`src/rtl/loader_pkg.sv`:
```
`default_nettype none
// ============================================================================
// loader_pkg : shared FSM states and response codes (CHKSUM exists only with LOADER_CHECKSUM_EN)
// Revision   : 1.0
// ============================================================================
package loader_pkg;

  typedef enum logic [2:0] {
    IDLE    = 3'd0,
    CNT_LO  = 3'd1,
    CNT_HI  = 3'd2,
    DATA    = 3'd3,
    RESP    = 3'd4,
    WAIT_TX = 3'd5,
    FINISH  = 3'd6
`ifdef LOADER_CHECKSUM_EN
    , CHKSUM = 3'd7
`endif
  } loader_state_e;

  localparam logic [7:0] LOADER_ACK = 8'hAC;
  localparam logic [7:0] LOADER_NAK = 8'hEE;

endpackage
`default_nettype wire

```
`src/rtl/word_assembler.sv`:
```
`default_nettype none
// ============================================================================
// word_assembler : packs strobed bytes little-endian into 32-bit words
// Revision       : 1.0
// ============================================================================
module word_assembler (
  input  logic        clk_i,
  input  logic        rst_ni,
  input  logic [7:0]  byte_i,
  input  logic        strobe_i,
  input  logic        clear_i,
  output logic [31:0] word_o,
  output logic        word_valid_o
);

  logic [1:0]  idx_q;
  logic [31:0] word_q;
  logic        valid_q;

  always_ff @(posedge clk_i or negedge rst_ni) begin
    if (!rst_ni) begin
      idx_q   <= 2'd0;
      word_q  <= 32'd0;
      valid_q <= 1'b0;
    end else if (clear_i) begin
      idx_q   <= 2'd0;
      word_q  <= 32'd0;
      valid_q <= 1'b0;
    end else begin
      valid_q <= 1'b0;
      if (strobe_i) begin
        word_q[{idx_q, 3'b000} +: 8] <= byte_i;
        idx_q                        <= idx_q + 2'd1;
        valid_q                      <= (idx_q == 2'd3);
      end
    end
  end

  assign word_o       = word_q;
  assign word_valid_o = valid_q;

endmodule
`default_nettype wire

```
`src/rtl/program_loader.sv`:
```
`default_nettype none
// ============================================================================
// program_loader : UART-driven IMEM/DMEM loader; LOADER_CHECKSUM_EN adds an XOR checksum stage
// Revision       : 1.0
// ============================================================================
module program_loader #(
  parameter int ADDR_W    = 32,
  parameter int MAX_WORDS = 1024
) (
  input  logic              clk_i,
  input  logic              rst_ni,
  input  logic              grant_i,
  input  logic              target_i,
  input  logic [7:0]        uart_rx_data_i,
  input  logic              uart_rx_ready_i,
  output logic [7:0]        tx_data_o,
  output logic              tx_start_o,
  input  logic              tx_done_i,
  output logic              done_o,
  output logic              imem_we_o,
  output logic              dmem_we_o,
  output logic [ADDR_W-1:0] mem_addr_o,
  output logic [31:0]       mem_wdata_o
);

  import loader_pkg::*;

  localparam logic [17:0] MAX_W = 18'(MAX_WORDS);
`ifdef LOADER_CHECKSUM_EN
  localparam loader_state_e POST_DATA = CHKSUM;
`else
  localparam loader_state_e POST_DATA = RESP;
`endif

  loader_state_e     state_q, state_d;
  logic              target_q;
  logic [15:0]       count_q;
  logic [17:0]       bytes_q;
  logic [ADDR_W-1:0] addr_q;
  logic [7:0]        resp_q;
`ifdef LOADER_CHECKSUM_EN
  logic [7:0]        chk_q;
`endif

  logic        rx_w, data_stb_w, last_byte_w, write_w, word_valid_w;
  logic [15:0] count_w;
  logic [31:0] word_w;

  // A strobe arriving with grant low is discarded along with the session.
  assign rx_w        = uart_rx_ready_i && grant_i;
  assign data_stb_w  = rx_w && (state_q == DATA);
  assign last_byte_w = data_stb_w && (bytes_q == ({count_q, 2'b00} - 18'd1));
  assign count_w     = {uart_rx_data_i, count_q[7:0]};
  assign write_w     = word_valid_w && grant_i && (state_q != IDLE);

  word_assembler u_word_assembler (
    .clk_i       (clk_i),
    .rst_ni      (rst_ni),
    .byte_i      (uart_rx_data_i),
    .strobe_i    (data_stb_w),
    .clear_i     (state_q == IDLE),
    .word_o      (word_w),
    .word_valid_o(word_valid_w)
  );

  always_ff @(posedge clk_i or negedge rst_ni) begin
    if (!rst_ni) state_q <= IDLE;
    else         state_q <= state_d;
  end

  // The FSM leaves DATA on the final byte; the matching write lands one cycle later.
  always_comb begin
    state_d = state_q;
    if (state_q != IDLE && !grant_i) begin
      state_d = IDLE;
    end else begin
      case (state_q)
        IDLE:    if (grant_i) state_d = CNT_LO;
        CNT_LO:  if (rx_w) state_d = CNT_HI;
        CNT_HI: begin
          if (rx_w) begin
            if (count_w == 16'd0)                  state_d = POST_DATA;
            else if ({2'b00, count_w} > MAX_W)     state_d = RESP;
            else                                   state_d = DATA;
          end
        end
        DATA:    if (last_byte_w) state_d = POST_DATA;
`ifdef LOADER_CHECKSUM_EN
        CHKSUM:  if (rx_w) state_d = RESP;
`endif
        RESP:    state_d = WAIT_TX;
        WAIT_TX: if (tx_done_i) state_d = FINISH;
        FINISH:  state_d = IDLE;
        default: state_d = IDLE;
      endcase
    end
  end

  always_ff @(posedge clk_i or negedge rst_ni) begin
    if (!rst_ni) begin
      target_q <= 1'b0;
      count_q  <= 16'd0;
      bytes_q  <= 18'd0;
      addr_q   <= '0;
      resp_q   <= 8'd0;
`ifdef LOADER_CHECKSUM_EN
      chk_q    <= 8'd0;
`endif
    end else begin
      if (state_q == IDLE && grant_i) begin
        target_q <= target_i;
        count_q  <= 16'd0;
        bytes_q  <= 18'd0;
        addr_q   <= '0;
        resp_q   <= 8'd0;
`ifdef LOADER_CHECKSUM_EN
        chk_q    <= 8'd0;
`endif
      end
      if (rx_w && state_q == CNT_LO) count_q[7:0] <= uart_rx_data_i;
      if (rx_w && state_q == CNT_HI) begin
        count_q[15:8] <= uart_rx_data_i;
        resp_q        <= ({2'b00, count_w} > MAX_W) ? LOADER_NAK : LOADER_ACK;
      end
      if (data_stb_w) begin
        bytes_q <= bytes_q + 18'd1;
`ifdef LOADER_CHECKSUM_EN
        chk_q   <= chk_q ^ uart_rx_data_i;
`endif
      end
      if (write_w) addr_q <= addr_q + ADDR_W'(4);
`ifdef LOADER_CHECKSUM_EN
      if (rx_w && state_q == CHKSUM)
        resp_q <= (uart_rx_data_i == chk_q) ? LOADER_ACK : LOADER_NAK;
`endif
    end
  end

  always_comb begin
    imem_we_o   = write_w && !target_q;
    dmem_we_o   = write_w && target_q;
    tx_start_o  = (state_q == RESP) && grant_i;
    done_o      = (state_q == FINISH) && grant_i;
    tx_data_o   = resp_q;
    mem_addr_o  = addr_q;
    mem_wdata_o = word_w;
  end

endmodule
`default_nettype wire
```
`config.mk`:
```
export PLATFORM = asap7
export DESIGN_NAME = program_loader
export DESIGN_NICKNAME = d
export VERILOG_FILES = /design/src/rtl/loader_pkg.sv /design/src/rtl/word_assembler.sv /design/src/rtl/program_loader.sv
export SDC_FILE = /design/constraint.sdc
export NUM_CORES = 1
export LEC_CHECK = 0
export ABC_AREA = 1
export BUFFER_PORTS_ARGS = -buffer_cell BUFx4_ASAP7_75t_R
export CAP_MARGIN = 30
export CORE_ASPECT_RATIO = 1.4
export CORE_MARGIN = 1.5
export CORE_UTILIZATION = 45
export CORNER = BC
export DETAILED_ROUTE_END_ITERATION = 8
export PLACE_DENSITY = 0.75
export RECOVER_POWER = 50
export SLEW_MARGIN = 30
export SYNTH_ARGS = -nofsm -noshare
export SYNTH_HDL_FRONTEND = slang
export SYNTH_SLANG_ARGS = --single-unit
```
`constraint.sdc`:
```
# times in ps, capacitances in fF
create_clock -name clk_i -period 241 [get_ports clk_i]
set_clock_uncertainty 20 [all_clocks]
set_input_delay 24.1 -clock clk_i [delete_from_list [all_inputs] [get_ports clk_i]]
set_output_delay 24.1 -clock clk_i [all_outputs]
set_load 5 [all_outputs]
```
==> results.ini, run 1 <==
[routing]
wire_length_reported_by_the_detailed_router_um=2020
drt_drc_violations_left=0
ant_nets=0
drt_pre_antenna_iters=4
post_drt_via_cell_ratio=6.43
vias=7121
detail_route.wl_per_cell_um=1.83
drt_iter0_drc=189

[global_routing]
grtUsagem4=0.0159
globalRouteOverflowTotal=0
groute.layer.m3.usage=0.190
top_usage_layer=M3
global_route_m2_usage=0.167
wire_length_of_the_first_global_routing_pass_um=3250
grt_pass1_vias=6630
maximum_number_of_pins_on_one_net_before_global_route_repair=55
grt_usage=0.0826

[outcome]
result_of_the_run=complete, but fails checks
failed_checks=setup timing

[setup_path]
cp_top_family=simple AND/OR/NAND/NOR gates
timing.critical_path.slowest_stage_cell=DFFASRHQNx1_ASAP7_75t_R
cp.buffers_inverters=0
cp-startpoint=count_q[0]$_DFFE_PN0P_
cpPeakStageDelay_ps=57
worstReg2RegStart=count_q[0]$_DFFE_PN0P_
critical_path_cell_list=NAND2x1 -> NOR2x1 -> NAND2x2 -> NOR2x2 -> NAND2x2 -> NOR3x2 -> NAND2x2 -> XOR2x2 -> NAND2x1 -> OAI21x1 -> NAND3x1 -> NAND2x2
critPathMaxFanout=4
crit_arrival_ps=289
cp.required_ps=260
critPathCaptureType=flip-flop
cp_common_cell=NAND2x2_ASAP7_75t_R
timing.reg2reg.setup_slack_ps=-29
startpoint_types=flip-flop
timing.setup.critical_path_class=flip-flop to flip-flop

[synthesis]
synth-seq-area-share=0.431
yosys.area.top_type=DFFASRHQNx1_ASAP7_75t_R
synth_cells=678
synth.area.top_cells=DFFASRHQNx1_ASAP7_75t_R, AO32x1_ASAP7_75t_R, INVx1_ASAP7_75t_R
ys_types=36
synth_largest_type_area_fraction=0.431
avgSynthCellArea_um2=0.136
ys_dominant_reg_cell=DFFASRHQNx1_ASAP7_75t_R
synthesis.yosys.warnings=1
yosys_register_bits=105
synth_area_um2=92.3
synth_async_sr_flop_share=1.00

[placement]
placement.io_buffers=85
place.gp.congestion=0.545
post-dp-hpwl_um=1550
place_ws_ps=-23.5

[clock_tree]
tritoncts.num_buffers=9
cts_tree=done
cts-root-buf=BUFx4_ASAP7_75t_R
clkSlewWorstSetupHoldPaths_ps=27
cts.sinks=105
max-clock-path-buffers=2
clock_tree.htree_level_count=3
clk_latency_ps=53

[sta]
finalSetupViolCount=5
post-route-worst-setup-slack_ps=-29.2
final_period_minus_worst_setup_slack_ps=270
final.period_utilization=1.12
worst_pin_slew_ps=186
maxSlewViolCount=0
timing_hold_violations_final=0
slew_headroom=0.417
clock.fmax_ghz=3.70
grt_setup_unrepaired=yes

[flow_run]
timing.max_cap.violations=0

[floorplanning]
die_y_um=19.9
die_width_um=15.1
floorplan.core_area_um2=202
start_util=0.458
ioPinCount=90
fp.dieArea_um2=301
placement_rows=62

[cells_and_area]
final_core_util=0.604
drive_above_1_share=0.338
final_net_count=993
area.growth.synth_to_final_pct=31.9
antenna-diode-count=0

[power]
p_per_area_mw_per_mm2=22000
vdd_ir_drop_max_mv=9.59
static-leakage-power_nw=67.7

[min_path]
worst_hold_path_startpoint=grant_i
hold_class=input pin to flip-flop

==> area by class of cell <==
cell class / count / area [µm²]
clock inverter: 7 / 1.71
multi-input combinational: 395 / 44.8
sequential: 105 / 39.8
inverter: 146 / 6.53
timing repair buffer: 213 / 19.6
clock buffer: 9 / 0.919
fill: 1046 / 79.8
tie: 109 / 4.77
tap: 124 / 3.62
==> what timing repair did <==
item | CTS | global route
setup endpoints to repair | 11 | 32
resized for setup | 13 | 10
pin swaps | 8 | 14
hold buffers | 35 | 0
hold endpoints to repair | 154 | 0
setup buffers | 11 | 9
==> through the flow <==
stage / cells / total power (W) / instance area [µm²] / setup TNS, ps / hold WS (ps)
after floorplan: 785 / 0.00190 / 97.6 / -62.4 / -12.8
after global placement: 1037 / 0.00220 / 114 / -57.9 / 12.2
after detailed placement: 1037 / 0.00221 / 114 / -69.2 / 12.0
after CTS: 1099 / 0.00267 / 121 / -103 / 2.78
after global routing: 1108 / 0.00279 / 122 / -149 / 3.58
final: 1108 / 0.00268 / 122 / -102 / 4.62
==> synth_stat cells, types with 4 or more instances <==
| cell | instances |
|---|---|
| XNOR2x2_ASAP7_75t_R | 7 |
| AOI21x1_ASAP7_75t_R | 21 |
| OA21x2_ASAP7_75t_R | 13 |
| AO21x1_ASAP7_75t_R | 27 |
| AND2x2_ASAP7_75t_R | 20 |
| INVx1_ASAP7_75t_R | 143 |
| NAND2x1_ASAP7_75t_R | 50 |
| OR4x1_ASAP7_75t_R | 4 |
| XOR2x2_ASAP7_75t_R | 18 |
| OAI22x1_ASAP7_75t_R | 4 |
| NOR2x1_ASAP7_75t_R | 68 |
| NAND2x2_ASAP7_75t_R | 9 |
| DFFASRHQNx1_ASAP7_75t_R | 105 |
| AND4x1_ASAP7_75t_R | 6 |
| NOR2x2_ASAP7_75t_R | 6 |
| BUFx2_ASAP7_75t_R | 24 |
| AO32x1_ASAP7_75t_R | 66 |
| AO22x1_ASAP7_75t_R | 6 |
| AND3x1_ASAP7_75t_R | 21 |
| OAI21x1_ASAP7_75t_R | 19 |
| NAND3x1_ASAP7_75t_R | 12 |
==> flip-flops by register name (all words and copies together), names as in the netlist <==
register / cells
u_word_assembler.word_o: 32
tx_data_o: 2
target_q: 1
mem_addr_o: 30
u_word_assembler.idx_q: 2
bytes_q: 18
state_q: 3
u_word_assembler.word_valid_o: 1
count_q: 16
==> power breakdown <==
part           leakage [nW]  internal, W  switching, W  total, W
registers              10.5     0.000470     0.0000479  0.000518
clock network          1.56     0.000129      0.000280  0.000409
logic                  55.7     0.000769      0.000987   0.00176
total                  67.7      0.00137       0.00132   0.00268
==> routing by layer <==
metal | vias up | wire, µm
M7 | - | 0
M6 | 0 | 0
M5 | 0 | 90
M4 | 71 | 180
M3 | 420 | 1110
M2 | 3910 | 641
M1 | 2720 | -
==> logic make-up (layout without fill, tap and decap cells) <==
| group | count (synthesis) | after routing | share of synthesized area |
|---|---|---|---|
| AO/OA/AOI/OAI | 158 | 158 | 0.192 |
| XOR/XNOR | 28 | 28 | 0.0491 |
| buffers and inverters | 176 | 375 | 0.0967 |
| flip-flops | 105 | 105 | 0.431 |
| other | 2 | 109 | 0.000948 |
| AND/OR/NAND/NOR | 209 | 209 | 0.230 |
==> tightest hold or removal path, stage by stage <==
cell and delay [ps]:
BUFx2_ASAP7_75t_R 10, BUFx4_ASAP7_75t_R 17, BUFx3_ASAP7_75t_R 17, AO21x1_ASAP7_75t_R 16, AOI21x1_ASAP7_75t_R 6
==> final timing paths <==
path                                                    to  cells past startpoint
worst max register to register      state_q[0]$_DFFE_PN0P_                     12
worst min-delay path             mem_addr_o[8]$_DFFE_PN0P_                      5
worst min register to register  mem_addr_o[21]$_DFFE_PN0P_                      1
min in group asynchronous        mem_addr_o[5]$_DFFE_PN0P_                      5
worst max-delay path                state_q[0]$_DFFE_PN0P_                     12
max in group asynchronous           count_q[1]$_DFFE_PN0P_                      6
==> layout by cell type, fill, tap and decap left out, types with 6 or more instances in the layout <==
cell type                count
NAND2x1_ASAP7_75t_R         44
NOR2x1_ASAP7_75t_R          64
DFFASRHQNx1_ASAP7_75t_R    105
NOR2x2_ASAP7_75t_R          10
AO21x1_ASAP7_75t_R          26
NAND3x1_ASAP7_75t_R         11
AND3x1_ASAP7_75t_R          15
AO22x1_ASAP7_75t_R           6
INVx2_ASAP7_75t_R            8
AND4x1_ASAP7_75t_R           6
OA21x2_ASAP7_75t_R          13
BUFx2_ASAP7_75t_R           37
AOI21x1_ASAP7_75t_R         21
BUFx6f_ASAP7_75t_R           6
NAND2x2_ASAP7_75t_R         15
XOR2x2_ASAP7_75t_R          18
OAI21x1_ASAP7_75t_R         19
TIEHIx1_ASAP7_75t_R        105
BUFx3_ASAP7_75t_R           88
AND2x2_ASAP7_75t_R          19
INVx1_ASAP7_75t_R          137
XNOR2x2_ASAP7_75t_R          7
BUFx4_ASAP7_75t_R           91
AO32x1_ASAP7_75t_R          66
Note: power is estimated with default switching activity, not from simulation.
==> inputs of run 2 (changes only) <==
CORE_ASPECT_RATIO = 0.6   (was 1.4)
CORE_MARGIN = unset   (was 1.5)
PLACE_DENSITY = 0.72   (was 0.75)
clock period = 264 ps   (was 241 ps; I/O delays follow)
==> results.ini, run 2 (synthesized netlist as in run 1, its figures left out) <==
[routing]
drt_pre_antenna_iters=4
detail_route.wl_per_cell_um=2.00
drt_iter0_drc=224
wire_length_reported_by_the_detailed_router_um=2060
vias=7191
ant_nets=0
post_drt_via_cell_ratio=7.00
drt_drc_violations_left=0

[min_path]
hold_class=input pin to flip-flop

[floorplanning]
floorplan.core_area_um2=199
start_util=0.464
die_width_um=20.5
ioPinCount=90
die_y_um=13.1
fp.dieArea_um2=268
placement_rows=40

[global_routing]
globalRouteOverflowTotal=0
maximum_number_of_pins_on_one_net_before_global_route_repair=47
wire_length_of_the_first_global_routing_pass_um=3240
top_usage_layer=M2
groute.layer.m3.usage=0.161
global_route_m2_usage=0.265
grt_pass1_vias=6149
grtUsagem4=0.0350
grt_usage=0.0963

[cells_and_area]
area.growth.synth_to_final_pct=24.6
drive_above_1_share=0.291
mostFrequentLayoutCells=INVx1_ASAP7_75t_R, DFFASRHQNx1_ASAP7_75t_R, TIEHIx1_ASAP7_75t_R, BUFx4_ASAP7_75t_R, NOR2x1_ASAP7_75t_R
largest_register_ff_count=32
final_net_count=957
antenna-diode-count=0
commonest_non_fill_non_tap_cell_in_the_layout=INVx1_ASAP7_75t_R

[sta]
maxSlewViolCount=0
slew_headroom=0.540
final.period_utilization=1.04
clock.fmax_ghz=3.63
worst_pin_slew_ps=147
grt_setup_unrepaired=yes
final_period_minus_worst_setup_slack_ps=276
timing_hold_violations_final=0
post-route-worst-setup-slack_ps=-11.8
finalSetupViolCount=3
holdWs_ps=3.54

[setup_path]
critPathCaptureType=flip-flop
critical_path_cell_list=NAND2x1 -> NOR2x1 -> NAND2x2 -> NOR2x1 -> XOR2x2 -> NAND3x1 -> NOR2x1 -> NAND2x1 -> NOR2x1 -> AOI21x1 -> OAI21x1 -> NAND2x2
cpPeakStageDelay_ps=58
cp.required_ps=281
startpoint_types=flip-flop
timing.critical_path.slowest_stage_cell=DFFASRHQNx1_ASAP7_75t_R
timing.reg2reg.setup_slack_ps=-12
critPathMaxFanout=4
cp_common_cell=NOR2x1_ASAP7_75t_R
cp.buffers_inverters=0
crit_arrival_ps=293
timing.setup.critical_path_class=flip-flop to flip-flop
cp_top_family=simple AND/OR/NAND/NOR gates

[power]
power_frac_seq=0.202
intPower_w=0.00120
p_per_area_mw_per_mm2=20500
combinational_cell_fraction_of_total_power=0.655
static-leakage-power_nw=61.6
vdd_ir_drop_max_mv=9.61
power_switching_w=0.00116
clock_network_fraction_of_total_power=0.143
netSwitchingFraction=0.491

[placement]
place_ws_ps=-6.84
post-dp-hpwl_um=1570
placement.io_buffers=85
place.gp.congestion=0.562

[clock_tree]
cts.sinks=105
clkSlewWorstSetupHoldPaths_ps=23
clock_tree.htree_level_count=3
cts_tree=done
max-clock-path-buffers=2
tritoncts.num_buffers=9
clk_latency_ps=53
cts-root-buf=BUFx4_ASAP7_75t_R

[outcome]
failed_checks=setup timing
result_of_the_run=complete, but fails checks

[flow_run]
timing.max_cap.violations=0

## run 2: worst register-to-register path: cells and delay by family (launching register included)
| family | cells | stage delay [ps] |
|---|---|---|
| and+or+nand+nor | 9 | 130 |
| xor gates and xnor gates | 1 | 24 |
| DFF | 1 | 58 |
| AOI/OAI and AO/OA | 2 | 31 |
## run 2: power by group through the flow
stage / registers [W] / logic (W) / clock network [W]
2_1_floorplan: 0.000491 / 0.00125 / 0
3_3_place_gp: 0.000490 / 0.00149 / 0
3_5_place_dp: 0.000490 / 0.00149 / 0
4_1_cts: 0.000477 / 0.00152 / 0.000341
5_1_grt: 0.000481 / 0.00161 / 0.000356
6_report: 0.000477 / 0.00155 / 0.000337
## run 2: repair_timing
item                                    CTS  global route
hold buffers                             37             2
endpoints found under the setup margin    5             8
pin swaps                                 5             6
setup buffers                             2             2
resized for setup                         1             3
hold endpoints to repair                 67             2
## run 2: final cells by class
cell class	count	area (µm²)
Tap cell	80	2.33
Inverter	146	6.46
Sequential cell	105	39.8
Timing Repair Buffer	177	16.2
Clock buffer	12	1.24
Clock inverter	4	0.642
Multi-Input combinational cell	395	43.6
Tie cell	109	4.77
Fill cell	1079	83.9
## run 2: layer usage
metal  part of all wire  up-vias  routed length, µm
M5                0.024        0                 50
M7                    0        -                  0
M3                 0.41      563                853
M6                    0        0                  0
M2                 0.41     3924                835
M1                    -     2647                  -
M4                 0.15       57                318
## run 2: metrics by stage
stage	cells	utilization	total power (W)	setup TNS [ps]	instance area (µm²)
2_1_floorplan	785	-	0.00174	0	97.0
3_3_place_gp	969	0.552	0.00198	-9.26	110
3_5_place_dp	969	0.552	0.00198	-19.6	110
4_1_cts	1024	0.577	0.00234	-33.8	115
5_1_grt	1028	0.578	0.00245	-60.4	115
6_report	1028	0.578	0.00236	-33.2	115
## run 2: worst paths after layout
path / startpoint / to / depth (start not counted)
max in group asynchronous: rst_ni / u_word_assembler.word_o[2]$_DFFE_PN0P_ / 4
min reg2reg: mem_addr_o[21]$_DFFE_PN0P_ / mem_addr_o[21]$_DFFE_PN0P_ / 1
min in group asynchronous: rst_ni / count_q[9]$_DFFE_PN0P_ / 4
max: count_q[0]$_DFFE_PN0P_ / state_q[2]$_DFFE_PN0P_ / 12
max reg2reg: count_q[0]$_DFFE_PN0P_ / state_q[2]$_DFFE_PN0P_ / 12
min: uart_rx_data_i[0] / count_q[0]$_DFFE_PN0P_ / 4
==> inputs of run 3 (changes only) <==
CORE_UTILIZATION = 51   (was 45)
PLACE_DENSITY = 0.79   (was 0.72)
SYNTH_HIERARCHICAL = 1   (was unset)
SYNTH_MINIMUM_KEEP_SIZE = 0   (was unset)
==> results.ini, run 3 <==
[sta]
post-route-worst-setup-slack_ps=-5.55
slew_headroom=0.603
maxSlewViolCount=0
final.period_utilization=1.02
clock.fmax_ghz=3.71
worst_pin_slew_ps=127
holdWs_ps=2.49
total_negative_setup_slacks_ps=-7.13
finalSetupViolCount=3
final_period_minus_worst_setup_slack_ps=270
timing_hold_violations_final=0
grt_setup_unrepaired=yes

[placement]
post-dp-hpwl_um=1590
place.gp.congestion=0.598
placement.io_buffers=85

[setup_path]
cp.required_ps=281
critical_path_cell_list=NAND2x1 -> NOR2x1 -> BUFx3 -> NAND3x2 -> NOR2x2 -> AOI21x1 -> NOR2x1 -> XOR2x2 -> NAND2x1 -> OAI21x1 -> NAND3x1 -> NAND2x1
critPathCaptureType=flip-flop
critPathMaxFanout=4
cp_top_family=simple AND/OR/NAND/NOR gates
crit_arrival_ps=287
cp_common_cell=NAND2x1_ASAP7_75t_R
timing.critical_path.slowest_stage_cell=DFFASRHQNx1_ASAP7_75t_R
cp.buffers_inverters=1
startpoint_types=flip-flop
cpPeakStageDelay_ps=47
timing.setup.critical_path_class=flip-flop to flip-flop

[floorplanning]
die_width_um=19.8
start_util=0.518
ioPinCount=90
die_y_um=12.7
floorplan.core_area_um2=187
placement_rows=39
fp.dieArea_um2=250

[power]
vdd_ir_drop_max_mv=10.6
total_power_w=0.00253
clock_network_fraction_of_total_power=0.133
netSwitchingFraction=0.495
power_switching_w=0.00125
p_per_area_mw_per_mm2=21200
static-leakage-power_nw=64.1
combinational_cell_fraction_of_total_power=0.681
intPower_w=0.00128
power_frac_seq=0.186

[min_path]
hold_class=input pin to flip-flop

[clock_tree]
max-clock-path-buffers=2
cts.sinks=105
clkSlewWorstSetupHoldPaths_ps=25
tritoncts.num_buffers=9
cts_tree=done
clock_tree.htree_level_count=3
cts-root-buf=BUFx4_ASAP7_75t_R
clk_latency_ps=53

[synthesis]
synth-simple-area-share=0.253
yosys.area.top_type=DFFASRHQNx1_ASAP7_75t_R
synth-adder-area-share=0
synth_largest_type_area_fraction=0.412
synth_cells=726
share_of_the_synthesized_netlist_area_taken_by_xor_and_xnor_gates=0.0514
synthesis.yosys.warnings=33
yosys_register_bits=105
synth_comb_area_leader=simple AND/OR/NAND/NOR gates
ys_types=38
commonest_cells_post_synth=INVx1_ASAP7_75t_R, DFFASRHQNx1_ASAP7_75t_R, NAND2x1_ASAP7_75t_R
ys_dominant_reg_cell=DFFASRHQNx1_ASAP7_75t_R
synth.area.top_cells=DFFASRHQNx1_ASAP7_75t_R, INVx1_ASAP7_75t_R, OAI21x1_ASAP7_75t_R
synthMostInstantiatedCell=INVx1_ASAP7_75t_R
synth-seq-area-share=0.412
synth_async_sr_flop_share=1.00
synth_compound_area_frac=0.186
synth_area_um2=96.6
avgSynthCellArea_um2=0.133

[global_routing]
wire_length_of_the_first_global_routing_pass_um=3280
top_usage_layer=M2
grtUsagem4=0.0358
groute.layer.m3.usage=0.181
globalRouteOverflowTotal=0
grt_usage=0.103
global_route_m2_usage=0.275
grt_pass1_vias=6439
maximum_number_of_pins_on_one_net_before_global_route_repair=40

[outcome]
failed_checks=setup timing
result_of_the_run=complete, but fails checks

[cells_and_area]
mostFrequentLayoutCells=INVx1_ASAP7_75t_R, DFFASRHQNx1_ASAP7_75t_R, TIEHIx1_ASAP7_75t_R, BUFx4_ASAP7_75t_R, NAND2x1_ASAP7_75t_R
area.growth.synth_to_final_pct=23.7
commonest_non_fill_non_tap_cell_in_the_layout=INVx1_ASAP7_75t_R
largest_register_ff_count=32
final_net_count=1001
n_fill_cell=1009
drive_above_1_share=0.278
antenna-diode-count=0

[routing]
drt_pre_antenna_iters=4
ant_nets=0
wire_length_reported_by_the_detailed_router_um=2110
post_drt_via_cell_ratio=6.87
drt_iter0_drc=252
vias=7347
m4RoutedLength_um=291
drt_drc_violations_left=0
detail_route.wl_per_cell_um=1.97
m3_length_um=938
drt-m2-wl_um=836

[flow_run]
timing.max_cap.violations=0

-- run 3: cell types whose count changed in the layout (fill, tap and decap cells not counted), sizes merged, moves of 10 or more --
cell   delta
AO22     +10
AND3     +14
INV      +13
BUF      -11
OAI21    +35
NAND2    +14
AO32     -43
-- run 3: metrics by stage --
step | worst slack (ps) | std cells | utilization | area [µm²]
6_report | -5.55 | 1070 | 0.641 | 120
5_1_grt | -14.3 | 1070 | 0.641 | 120
4_1_cts | -3.48 | 1063 | 0.637 | 119
3_5_place_dp | 0.416 | 1011 | 0.612 | 114
3_3_place_gp | 1.12 | 1011 | 0.612 | 114
2_1_floorplan | -7.98 | 832 | - | 102
-- run 3: metal layers --
metal | vias to the layer above | share of wire
M2 | 4006 | 0.40
M7 | - | 0
M5 | 0 | 0.019
M6 | 0 | 0
M4 | 65 | 0.14
M1 | 2742 | -
M3 | 534 | 0.44
-- run 3: final timing paths --
kind	cells after the start	slack (ps)	end	startpoint
min reg2reg	1	19	u_word_assembler/word_o[12]$_DFFE_PN0P_	u_word_assembler/word_o[12]$_DFFE_PN0P_
min in group asynchronous	5	20	u_word_assembler/word_o[26]$_DFFE_PN0P_	rst_ni
max in group asynchronous	5	166	bytes_q[1]$_DFFE_PN0P_	rst_ni
min	4	2	count_q[12]$_DFFE_PN0P_	uart_rx_data_i[4]
max reg2reg	12	-6	state_q[2]$_DFFE_PN0P_	count_q[4]$_DFFE_PN0P_
max	12	-6	state_q[2]$_DFFE_PN0P_	count_q[4]$_DFFE_PN0P_
-- run 3: what timing repair did --
item,CTS,global route
setup buffers,7,5
hold buffers,29,2
gates cloned,0,0
endpoints found under the setup margin,5,13
endpoints found under the hold margin,94,2
pin swaps,7,3
gates resized for setup,3,4
-- run 3: final cells by class --
class,instances,area (µm²),share of cell area
clock buffer,9,0.919,0.00768
sequential,105,39.8,0.333
multi-input combinational,436,47.8,0.399
clock inverter,7,1.12,0.00939
timing repair buffer,169,15.8,0.132
tie,109,4.77,0.0399
tap,78,2.27,0.0190
inverter,157,7.12,0.0595
-- run 3: logic make-up after synthesis --
kind of cell,count (synthesis)
AO/OA/AOI/OAI,158
XOR/XNOR,31
buffers and inverters,182
flip-flops,105
other,3
AND/OR/NAND/NOR,247
-- run 3: tightest hold or removal path: stages --
cell and delay [ps]:
BUFx2_ASAP7_75t_R 11, BUFx4_ASAP7_75t_R 19, BUFx2_ASAP7_75t_R 16, AO32x1_ASAP7_75t_R 17
-- run 3: power by group through the flow --
| stage | clock network, W | logic [W] | registers [W] |
|---|---|---|---|
| 3_5_place_dp | 0 | 0.00161 | 0.000485 |
| 4_1_cts | 0.000340 | 0.00169 | 0.000468 |
| 2_1_floorplan | 0 | 0.00134 | 0.000491 |
| 3_3_place_gp | 0 | 0.00160 | 0.000484 |
| 6_report | 0.000338 | 0.00172 | 0.000470 |
| 5_1_grt | 0.000358 | 0.00179 | 0.000473 |
